### src/rtl/pulse_param_loader.sv
// pulse_param_loader: parses framed register writes from the UART byte stream
// into shadow registers. A commit frame copies every shadow into the active
// outputs in one cycle while pulse_hold keeps the sequencer in reset.
module pulse_param_loader #(
  parameter logic [7:0]  SYNC_BYTE   = 8'hAA,
  parameter int unsigned TIMEOUT     = 200000,
  parameter int unsigned HOLD_CYCLES = 4
) (
  input  logic        clk_pll,
  input  logic        reset,
  input  logic [7:0]  rx_data,
  input  logic        rx_valid,
  output logic [31:0] period,
  output logic [31:0] p1width,
  output logic [31:0] delay,
  output logic [31:0] p2width,
  output logic [6:0]  pre_att,
  output logic [6:0]  post_att,
  output logic [7:0]  cpmg,
  output logic [7:0]  pulse_block,
  output logic [15:0] pulse_block_off,
  output logic        pump,
  output logic        block,
  output logic        pulse_hold,
  output logic        frame_ok,
  output logic        frame_err,
  output logic [7:0]  err_count
);

  localparam int unsigned      TMO_W     = $clog2(TIMEOUT + 1);
  localparam logic [TMO_W-1:0] TMO_LAST  = TMO_W'(TIMEOUT - 1);
  localparam logic [TMO_W-1:0] TMO_ONE   = TMO_W'(1);
  localparam logic [7:0]       HOLD_INIT = 8'(HOLD_CYCLES - 1);

  localparam logic [31:0] DEF_PERIOD  = 32'd2000;
  localparam logic [31:0] DEF_P1WIDTH = 32'd20;
  localparam logic [31:0] DEF_DELAY   = 32'd200;
  localparam logic [31:0] DEF_P2WIDTH = 32'd40;
  localparam logic [6:0]  DEF_PRE     = 7'd0;
  localparam logic [6:0]  DEF_POST    = 7'd0;
  localparam logic [7:0]  DEF_CPMG    = 8'd1;
  localparam logic [7:0]  DEF_PB      = 8'd10;
  localparam logic [15:0] DEF_PBO     = 16'd100;
  localparam logic        DEF_PUMP    = 1'b1;
  localparam logic        DEF_BLOCK   = 1'b1;

  typedef enum logic [1:0] {
    S_IDLE = 2'd0,
    S_ADDR = 2'd1,
    S_DATA = 2'd2,
    S_CSUM = 2'd3
  } state_t;

  // XOR checksum over the address and the four data bytes
  function automatic logic [7:0] frame_csum(input logic [7:0] addr, input logic [31:0] data);
    return addr ^ data[7:0] ^ data[15:8] ^ data[23:16] ^ data[31:24];
  endfunction

  // Addresses that are part of the register map (0..9 plus commit)
  function automatic logic addr_known(input logic [7:0] addr);
    return (addr <= 8'd9) || (addr == 8'h0F);
  endfunction

  // Parser state
  state_t           state_q, state_d;
  logic [7:0]       addr_q, addr_d;
  logic [31:0]      data_q, data_d;
  logic [1:0]       idx_q, idx_d;
  logic [TMO_W-1:0] tmo_cnt_q, tmo_cnt_d;

  // Shadow registers
  logic [31:0] sh_period_q, sh_period_d;
  logic [31:0] sh_p1width_q, sh_p1width_d;
  logic [31:0] sh_delay_q, sh_delay_d;
  logic [31:0] sh_p2width_q, sh_p2width_d;
  logic [6:0]  sh_pre_q, sh_pre_d;
  logic [6:0]  sh_post_q, sh_post_d;
  logic [7:0]  sh_cpmg_q, sh_cpmg_d;
  logic [7:0]  sh_pb_q, sh_pb_d;
  logic [15:0] sh_pbo_q, sh_pbo_d;
  logic        sh_pump_q, sh_pump_d;
  logic        sh_block_q, sh_block_d;

  // Active registers
  logic [31:0] period_q, period_d;
  logic [31:0] p1width_q, p1width_d;
  logic [31:0] delay_q, delay_d;
  logic [31:0] p2width_q, p2width_d;
  logic [6:0]  pre_q, pre_d;
  logic [6:0]  post_q, post_d;
  logic [7:0]  cpmg_q, cpmg_d;
  logic [7:0]  pb_q, pb_d;
  logic [15:0] pbo_q, pbo_d;
  logic        pump_q, pump_d;
  logic        block_q, block_d;

  // Commit / status
  logic       commit_pend_q, commit_pend_d;
  logic [7:0] hold_cnt_q, hold_cnt_d;
  logic       hold_q, hold_d;
  logic       frame_ok_q, frame_ok_d;
  logic       frame_err_q, frame_err_d;
  logic [7:0] err_cnt_q, err_cnt_d;

  logic accept_s;
  logic reject_s;
  logic commit_s;
  logic timeout_s;

  // Next-state logic: frame parser, shadow writes, commit and hold sequencing
  always_comb begin
    state_d       = state_q;
    addr_d        = addr_q;
    data_d        = data_q;
    idx_d         = idx_q;
    sh_period_d   = sh_period_q;
    sh_p1width_d  = sh_p1width_q;
    sh_delay_d    = sh_delay_q;
    sh_p2width_d  = sh_p2width_q;
    sh_pre_d      = sh_pre_q;
    sh_post_d     = sh_post_q;
    sh_cpmg_d     = sh_cpmg_q;
    sh_pb_d       = sh_pb_q;
    sh_pbo_d      = sh_pbo_q;
    sh_pump_d     = sh_pump_q;
    sh_block_d    = sh_block_q;
    period_d      = period_q;
    p1width_d     = p1width_q;
    delay_d       = delay_q;
    p2width_d     = p2width_q;
    pre_d         = pre_q;
    post_d        = post_q;
    cpmg_d        = cpmg_q;
    pb_d          = pb_q;
    pbo_d         = pbo_q;
    pump_d        = pump_q;
    block_d       = block_q;
    commit_pend_d = 1'b0;
    hold_cnt_d    = hold_cnt_q;
    hold_d        = hold_q;
    frame_ok_d    = 1'b0;
    frame_err_d   = 1'b0;
    err_cnt_d     = err_cnt_q;
    accept_s      = 1'b0;
    reject_s      = 1'b0;
    commit_s      = 1'b0;

    // Inter-byte watchdog: restarts on every byte, idle outside a frame
    if (rx_valid || (state_q == S_IDLE)) begin
      tmo_cnt_d = '0;
    end else begin
      tmo_cnt_d = tmo_cnt_q + TMO_ONE;
    end
    timeout_s = (state_q != S_IDLE) && !rx_valid && (tmo_cnt_q == TMO_LAST);

    case (state_q)
      S_IDLE: begin
        if (rx_valid && (rx_data == SYNC_BYTE)) begin
          state_d = S_ADDR;
        end else begin
          state_d = S_IDLE;
        end
      end
      S_ADDR: begin
        if (rx_valid) begin
          addr_d  = rx_data;
          idx_d   = 2'd0;
          state_d = S_DATA;
        end else begin
          state_d = S_ADDR;
        end
      end
      S_DATA: begin
        if (rx_valid) begin
          // Little-endian: shifting in from the top leaves D0 in [7:0]
          data_d = {rx_data, data_q[31:8]};
          idx_d  = idx_q + 2'd1;
          if (idx_q == 2'd3) begin
            state_d = S_CSUM;
          end else begin
            state_d = S_DATA;
          end
        end else begin
          state_d = S_DATA;
        end
      end
      S_CSUM: begin
        if (rx_valid) begin
          state_d = S_IDLE;
          if ((rx_data == frame_csum(addr_q, data_q)) && addr_known(addr_q)) begin
            accept_s = 1'b1;
          end else begin
            reject_s = 1'b1;
          end
        end else begin
          state_d = S_CSUM;
        end
      end
      default: begin
        state_d = S_IDLE;
      end
    endcase

    if (timeout_s) begin
      state_d  = S_IDLE;
      reject_s = 1'b1;
    end else begin
      state_d = state_d;
    end

    if (accept_s) begin
      frame_ok_d = 1'b1;
      case (addr_q)
        8'd0:    sh_period_d  = data_q;
        8'd1:    sh_p1width_d = data_q;
        8'd2:    sh_delay_d   = data_q;
        8'd3:    sh_p2width_d = data_q;
        8'd4:    sh_pre_d     = data_q[6:0];
        8'd5:    sh_post_d    = data_q[6:0];
        8'd6:    sh_cpmg_d    = data_q[7:0];
        8'd7:    sh_pb_d      = data_q[7:0];
        8'd8:    sh_pbo_d     = data_q[15:0];
        8'd9: begin
          sh_pump_d  = data_q[0];
          sh_block_d = data_q[1];
        end
        8'h0F:   commit_s = 1'b1;
        default: commit_s = 1'b0;
      endcase
    end else begin
      frame_ok_d = 1'b0;
    end

    if (reject_s) begin
      frame_err_d = 1'b1;
      if (err_cnt_q != 8'hFF) begin
        err_cnt_d = err_cnt_q + 8'd1;
      end else begin
        err_cnt_d = err_cnt_q;
      end
    end else begin
      frame_err_d = 1'b0;
    end

    // Hold covers HOLD_CYCLES cycles from the commit; a new commit restarts it
    if (commit_s) begin
      hold_d        = 1'b1;
      hold_cnt_d    = HOLD_INIT;
      commit_pend_d = 1'b1;
    end else if (hold_cnt_q != 8'd0) begin
      hold_d     = 1'b1;
      hold_cnt_d = hold_cnt_q - 8'd1;
    end else begin
      hold_d     = 1'b0;
      hold_cnt_d = 8'd0;
    end

    // Active set is loaded in one cycle, the cycle after pulse_hold rises
    if (commit_pend_q) begin
      period_d  = sh_period_q;
      p1width_d = sh_p1width_q;
      delay_d   = sh_delay_q;
      p2width_d = sh_p2width_q;
      pre_d     = sh_pre_q;
      post_d    = sh_post_q;
      cpmg_d    = sh_cpmg_q;
      pb_d      = sh_pb_q;
      pbo_d     = sh_pbo_q;
      pump_d    = sh_pump_q;
      block_d   = sh_block_q;
    end else begin
      period_d  = period_q;
    end
  end

  // State registers with asynchronous reset to the power-on parameter set
  always_ff @(posedge clk_pll or negedge reset) begin
    if (!reset) begin
      state_q       <= S_IDLE;
      addr_q        <= 8'd0;
      data_q        <= 32'd0;
      idx_q         <= 2'd0;
      tmo_cnt_q     <= '0;
      sh_period_q   <= DEF_PERIOD;
      sh_p1width_q  <= DEF_P1WIDTH;
      sh_delay_q    <= DEF_DELAY;
      sh_p2width_q  <= DEF_P2WIDTH;
      sh_pre_q      <= DEF_PRE;
      sh_post_q     <= DEF_POST;
      sh_cpmg_q     <= DEF_CPMG;
      sh_pb_q       <= DEF_PB;
      sh_pbo_q      <= DEF_PBO;
      sh_pump_q     <= DEF_PUMP;
      sh_block_q    <= DEF_BLOCK;
      period_q      <= DEF_PERIOD;
      p1width_q     <= DEF_P1WIDTH;
      delay_q       <= DEF_DELAY;
      p2width_q     <= DEF_P2WIDTH;
      pre_q         <= DEF_PRE;
      post_q        <= DEF_POST;
      cpmg_q        <= DEF_CPMG;
      pb_q          <= DEF_PB;
      pbo_q         <= DEF_PBO;
      pump_q        <= DEF_PUMP;
      block_q       <= DEF_BLOCK;
      commit_pend_q <= 1'b0;
      hold_cnt_q    <= HOLD_INIT;
      hold_q        <= 1'b1;
      frame_ok_q    <= 1'b0;
      frame_err_q   <= 1'b0;
      err_cnt_q     <= 8'd0;
    end else begin
      state_q       <= state_d;
      addr_q        <= addr_d;
      data_q        <= data_d;
      idx_q         <= idx_d;
      tmo_cnt_q     <= tmo_cnt_d;
      sh_period_q   <= sh_period_d;
      sh_p1width_q  <= sh_p1width_d;
      sh_delay_q    <= sh_delay_d;
      sh_p2width_q  <= sh_p2width_d;
      sh_pre_q      <= sh_pre_d;
      sh_post_q     <= sh_post_d;
      sh_cpmg_q     <= sh_cpmg_d;
      sh_pb_q       <= sh_pb_d;
      sh_pbo_q      <= sh_pbo_d;
      sh_pump_q     <= sh_pump_d;
      sh_block_q    <= sh_block_d;
      period_q      <= period_d;
      p1width_q     <= p1width_d;
      delay_q       <= delay_d;
      p2width_q     <= p2width_d;
      pre_q         <= pre_d;
      post_q        <= post_d;
      cpmg_q        <= cpmg_d;
      pb_q          <= pb_d;
      pbo_q         <= pbo_d;
      pump_q        <= pump_d;
      block_q       <= block_d;
      commit_pend_q <= commit_pend_d;
      hold_cnt_q    <= hold_cnt_d;
      hold_q        <= hold_d;
      frame_ok_q    <= frame_ok_d;
      frame_err_q   <= frame_err_d;
      err_cnt_q     <= err_cnt_d;
    end
  end

  assign period          = period_q;
  assign p1width         = p1width_q;
  assign delay           = delay_q;
  assign p2width         = p2width_q;
  assign pre_att         = pre_q;
  assign post_att        = post_q;
  assign cpmg            = cpmg_q;
  assign pulse_block     = pb_q;
  assign pulse_block_off = pbo_q;
  assign pump            = pump_q;
  assign block           = block_q;
  assign pulse_hold      = hold_q;
  assign frame_ok        = frame_ok_q;
  assign frame_err       = frame_err_q;
  assign err_count       = err_cnt_q;

endmodule

### config.mk
export PLATFORM = ihp-sg13g2
export DESIGN_NAME = pulse_param_loader
export DESIGN_NICKNAME = d
export VERILOG_FILES = /design/src/rtl/pulse_param_loader.sv
export SDC_FILE = /design/constraint.sdc
export NUM_CORES = 1
export LEC_CHECK = 0
export BUFFER_PORTS_ARGS = -buffer_cell sg13g2_buf_2
export CELL_PAD_IN_SITES_DETAIL_PLACEMENT = 1
export CELL_PAD_IN_SITES_GLOBAL_PLACEMENT = 1
export CORE_ASPECT_RATIO = 0.9
export CORE_MARGIN = 24
export CORE_UTILIZATION = 55
export CTS_BUF_LIST = sg13g2_buf_4
export DETAILED_ROUTE_END_ITERATION = 8
export MAX_ROUTING_LAYER = Metal4
export PLACE_DENSITY = 0.95
export RECOVER_POWER = 25
export REMOVE_ABC_BUFFERS = 1
export SLEW_MARGIN = 5
export SYNTH_ARGS = -nofsm -noshare
export SYNTH_HDL_FRONTEND = slang
export SYNTH_SLANG_ARGS = --single-unit
export TNS_END_PERCENT = 50
### constraint.sdc
create_clock -name clk_pll -period 4.9 [get_ports clk_pll]
set_input_delay 0.245 -clock clk_pll [delete_from_list [all_inputs] [get_ports clk_pll]]
set_output_delay 0.245 -clock clk_pll [all_outputs]
set_load 0.005 [all_outputs]
======== Word level (Yosys, flattened, before mapping) ========
Index checks and enable logic that the tools add are counted.
W data, S select, Z words.
operators by class
  $add $sub $neg .......................... 4
  order comparisons ....................... 1
  equality and inequality tests ........... 20
  muxes and demuxes ....................... 27
  bitwise logic cells ..................... 4
  reduce and logical (&&, ||, !) cells .... 26
operators by type and width
  kind                     count
  $eq A8 B3 Y1 const B     4
  $xor A8 B8 Y8            4
  $reduce_and A2 Y1        13
  $eq A8 B4 Y1 const B     3
  $add A18 B1 Y18 const B  1
  $eq A18 B18 Y1 const B   1
  $mux W18                 1
  $eq A8 B2 Y1 const B     2
  $mux W1                  16
  $mux W8                  2
  $mux W2                  6
  $add A8 B1 Y8 const B    1
  $eq A8 B1 Y1 const B     1
  $eq A8 B8 Y1             1
  $eq A8 B8 Y1 const B     1
  $le A8 B4 Y1 const B     1
  $logic_not A8 Y1         1
  $ne A8 B8 Y1 const B     1
  $pmux W2 S4              1
  $reduce_bool A8 Y1       1
  $sub A8 B1 Y8 const B    1
  $eq A2 B2 Y1 const B     3
  $logic_and A1 B1 Y1      4
  $ne A2 B2 Y1 const B     2
  8 further kinds          10
word-level totals
  flip-flop bits (word level) ............. 434
  input bits .............................. 11
  output and inout port bits .............. 187
  logic and storage cells ................. 115

======== Longest topological paths before layout ========
  word-level depth ........................ 11
  depth in mapped cells ................... 11
  mapped depth without buffers ............ 7

======== Least setup slack after synthesis ========
Ideal clock, no wire load.
  path kind ............................... flip-flop to flip-flop
  from .................................... register data_q[29]
  to ...................................... register sh_post_q[4]
  library setup time ...................... 122 ps
  arrival ................................. 1412 ps
  data required time ...................... 4778 ps
  setup slack ............................. 3365 ps
  stages on the path, launching flop included .. 11
  path buffers ............................ 3
  period minus slack after synthesis ...... 1535 ps
  path through ............................ dfrbpq_1 -> buf_8 -> xor2_1 -> xnor2_1 -> xnor2_1 -> nor4_2 -> and3_2 -> buf_8 -> and4_1 -> buf_4 -> mux2_1
on the way
  longest elaborated chain between the ends .. 7
ends and longest elaborated chain
  element                             line  source
  start: declaration                  67    logic [31:0] data_q, data_d;
  start signal: assignment            315   data_q <= data_d;
  $xor A8 B8 Y8                       56    return addr ^ data[7:0] ^ data[15:8] ^ data[23:16] ^ data[31:24];
  $eq A8 B8 Y1                        190   if ((rx_data == frame_csum(addr_q, data_q)) && addr_known(addr_q)) begin
  $logic_and A1 B1 Y1                 190
  $mux W1                             190
  $mux W1                             188   if (rx_valid) begin
  $mux W1                             156   case (state_q)
  $reduce_and A2 Y1 (no source line)  --
  end signal: assignment              323   sh_post_q <= sh_post_d;
  end: declaration                    77    logic [6:0] sh_post_q, sh_post_d;
Every way passes these cells.
A chain may end at the register's enable or synchronous reset.

======== Worst setup path after layout ========
  from .................................... register data_q[14]
  to ...................................... register sh_delay_q[4]
on the way
  longest elaborated chain between the ends .. 9
ends and longest elaborated chain
  element                             line  source
  $xor A8 B8 Y8 (3 in a row)          56
  $eq A8 B8 Y1                        190
  $logic_and A1 B1 Y1                 190
  $mux W1                             190
  $mux W1                             188
  $mux W1                             156
  $reduce_and A2 Y1 (no source line)  --
  end signal: assignment              320   sh_delay_q <= sh_delay_d;
  end: declaration                    74    logic [31:0] sh_delay_q, sh_delay_d;
Every way passes these cells.

==> impl_metrics.py <==
metrics = {
    "run_status": {
        "status": "finished, violations left",
        "violations": "max-fanout violations",
    },
    "detailed_routing": {
        "initialDrtViolationCount": 721,
        "via_per_inst": 7.00,
        "vias": 11400,
        "wl_metal4_um": 2260,
        "dr.pass1.iters": 4,
        "routedWlPerCell_um": 44.2,
        "routed_wl_um": 72000,
        "final_antenna_net_count": 0,
        "wl_metal3_um": 30300,
        "metal2_length_um": 39500,
        "drc": 0,
    },
    "synthesis": {
        "ys_ff_latch": 434,
        "ys_seq_area_share_pct": 65.3,
        "synthFlopType": "dfrbpq_1",
        "synth.top_cells.by_area": "dfrbpq_1 (65%), mux2_1 (20%), xnor2_1 (1.9%)",
        "synth_top_cell_by_area": "dfrbpq_1",
        "synthCells": 1257,
        "synth_top_area_share_pct": 65.3,
        "synth.most_common_cell": "dfrbpq_1",
        "avgSynthCellArea_sq_um": 25.9,
        "syn-cell-area_sq_um": 32600,
        "ys_types": 33,
        "synth_commonest_cells": "dfrbpq_1 (434), mux2_1 (360), buf_1 (56)",
        "yosys_warnings": 1,
    },
    "floorplan": {
        "fp-row-count": 60,
        "die_x_um": 304,
        "start_util_pct": 56.0,
        "taps": 0,
        "core-area_sq_um": 58100,
        "die_y_um": 279,
        "pin_count": 198,
        "dieArea_sq_um": 84900,
    },
    "sta": {
        "fin_crit_sh_pct": 50.0,
        "finalSetupViolCount": 0,
        "rsz0062_at_grt": "false",
        "drv_fanout": 1,
        "clock.fmax_ghz": 0.408,
        "slew_headroom_pct": 75.2,
        "tns_ns": 0,
        "fin_skew_ns": 0.0336,
        "maxSlewViolCount": 0,
        "period_needed_ns": 2.45,
        "hold_violations": 0,
        "hold_ws_ns": 0.0573,
        "worst_pin_slew_ns": 0.623,
    },
    "pwr": {
        "powerDensity_nw_per_um2": 215,
        "sw_frac_of_total_pct": 20.7,
        "p_sw_mw": 1.59,
        "peakVddDrop_v": 0.00328,
        "p_total_mw": 7.70,
        "combPwrFrac_pct": 9.7,
        "p_int_mw": 6.10,
        "clkPwrFrac_pct": 21.5,
        "power_frac_seq_pct": 68.7,
        "p_leak_nw": 1460,
    },
    "grt": {
        "first_global_vias": 12200,
        "grt_first_pass_wirelength_um": 105000,
        "track_usage_pct": 15.0,
        "antenna_found_initial": 0,
        "grt_max_degree": 17,
        "grt.overflow.total": 0,
    },
    "clock_tree": {
        "clkTransAtPathRegs_ns": 0.05,
        "cts_tree": "built",
        "cts_setup_buffers": 0,
        "cts-htree-levels": 4,
        "post_cts_resized": 0,
        "clkLatencyLatePin_ns": 0.46,
        "clock-sinks": 434,
        "clockBufferDepth": 3,
        "cts_root_buffer": "buf_4",
        "numCtsBuffers": 90,
    },
    "placement": {
        "hpwl_um": 49500,
        "gp_congestion": 0.696,
        "io_buffers": 197,
    },
    "worst_setup_path": {
        "crit_type": "flip-flop to flip-flop",
        "cp_data_arrival_time_ns": 2.77,
        "crit_fanout": 8,
        "endpoint_kind": "flip-flop",
        "cp.required_ns": 5.22,
        "reg2reg_slack_ns": 2.45,
        "startpoint_type": "flip-flop",
    },
    "layout": {
        "drive_above_1_share_pct": 18.9,
        "num_antenna_cells": 0,
        "nNetsFinal": 1601,
        "area_growth_syn_to_layout_pct": 9.69,
        "fillers": 3207,
    },
    "hold_path": {
        "hold_class": "input pin to flip-flop",
    },
    "run": {
        "drv_cap": 0,
    },
}
[critical path: stages, from the launching register on]
cell	delay [ns]
dfrbpq_1	0.32
xnor2_1	0.16
xnor2_1	0.13
xnor2_1	0.13
nor4_2	0.21
and3_2	0.25
nand3_1	0.43
buf_1	0.31
buf_1	0.20
mux2_1	0.17
[placed cells by master, fill, tap and decap left out]
cell type,synthesis,routed
and4_1,4,4
nor3_2,3,3
dlygate4sd3_1,0,6
inv_4,0,2
o21ai_1,46,46
inv_1,49,77
nor4_2,1,1
xor2_1,16,16
mux2_1,360,360
and3_2,1,1
and4_2,1,1
buf_2,17,196
nor2_2,2,2
xnor2_1,43,43
nand2_1,53,53
buf_4,15,97
dfrbpq_1,434,434
inv_2,0,6
nor3_1,23,23
a21oi_1,13,13
or4_1,3,3
nor4_1,7,7
nand3_1,23,23
nand3b_1,1,1
buf_1,56,145
nand4_1,8,8
and2_1,2,2
a221oi_1,1,1
a21o_1,1,1
nor2_1,38,38
or2_1,3,3
nor2b_1,3,3
nand2b_1,5,5
and3_1,7,7
[worst paths after layout]
kind | start | end | depth (start not counted)
min in group asynchronous | reset | p2width[4] | 2
worst min-delay path | rx_data[6] | data_q[30] | 2
max in group asynchronous | reset | p1width[30] | 6
worst max-delay path | data_q[14] | sh_delay_q[4] | 9
worst max register to register | data_q[14] | sh_delay_q[4] | 9
worst min register to register | sh_pb_q[1] | pulse_block[1] | 2
[kinds of logic after synthesis]
group / synth area share, %
flip-flops: 65.3
buffers and inverters: 5.12
multiplexers: 20.1
AND/OR/NAND/NOR: 5.17
AO/OA/AOI/OAI: 1.73
XOR/XNOR: 2.63
[metal layers]
metal   share of wire, %  track usage [%]
Metal5                 0                -
Metal4               3.1            0.654
Metal2                55             28.1
Metal3                42             16.0
[repair_timing]
| action | in CTS | in global routing |
|---|---|---|
| hold endpoints to repair | 3 | 7 |
| setup endpoints to repair | 0 | 0 |
| hold buffers | 2 | 4 |
[flip-flops by register name, indices dropped and copies added (netlist names), 18 cells and up]
| register | count |
|---|---|
| data_q | 32 |
| delay | 32 |
| p1width | 32 |
| p2width | 32 |
| period | 32 |
| sh_delay_q | 32 |
| sh_p1width_q | 32 |
| sh_p2width_q | 32 |
| sh_period_q | 32 |
| tmo_cnt_q | 18 |
[through the flow]
step,instance area [sq um],util (%),worst slack [ns],std cells
floorplan,31200,-,1.55,1151
global placement,34000,58.5,2.69,1492
detailed placement,34000,58.5,2.58,1492
CTS,35700,61.3,2.47,1627
global route,35700,61.4,2.29,1631
finish,35700,61.4,2.45,1631
[power groups by stage]
| stage | Combinational (mW) | Clock (mW) | Sequential (mW) |
|---|---|---|---|
| final | 0.750 | 1.66 | 5.29 |
| after global routing | 0.813 | 1.79 | 5.31 |
| after CTS | 0.738 | 1.63 | 5.28 |
| after detailed placement | 0.696 | 0 | 5.34 |
| after global placement | 0.659 | 0 | 5.32 |
| after floorplan | 0.484 | 0 | 5.25 |
[area by class of cell]
class | instances | area (sq um) | share of cell area [%]
flip-flops and latches | 434 | 21300 | 59.5
multi-input cells | 668 | 9630 | 27.0
repair buffers | 347 | 2930 | 8.20
clock buffers | 97 | 1410 | 3.94
inverters | 49 | 267 | 0.747
clock inverters | 36 | 218 | 0.610
(Power assumes the default switching activity.)
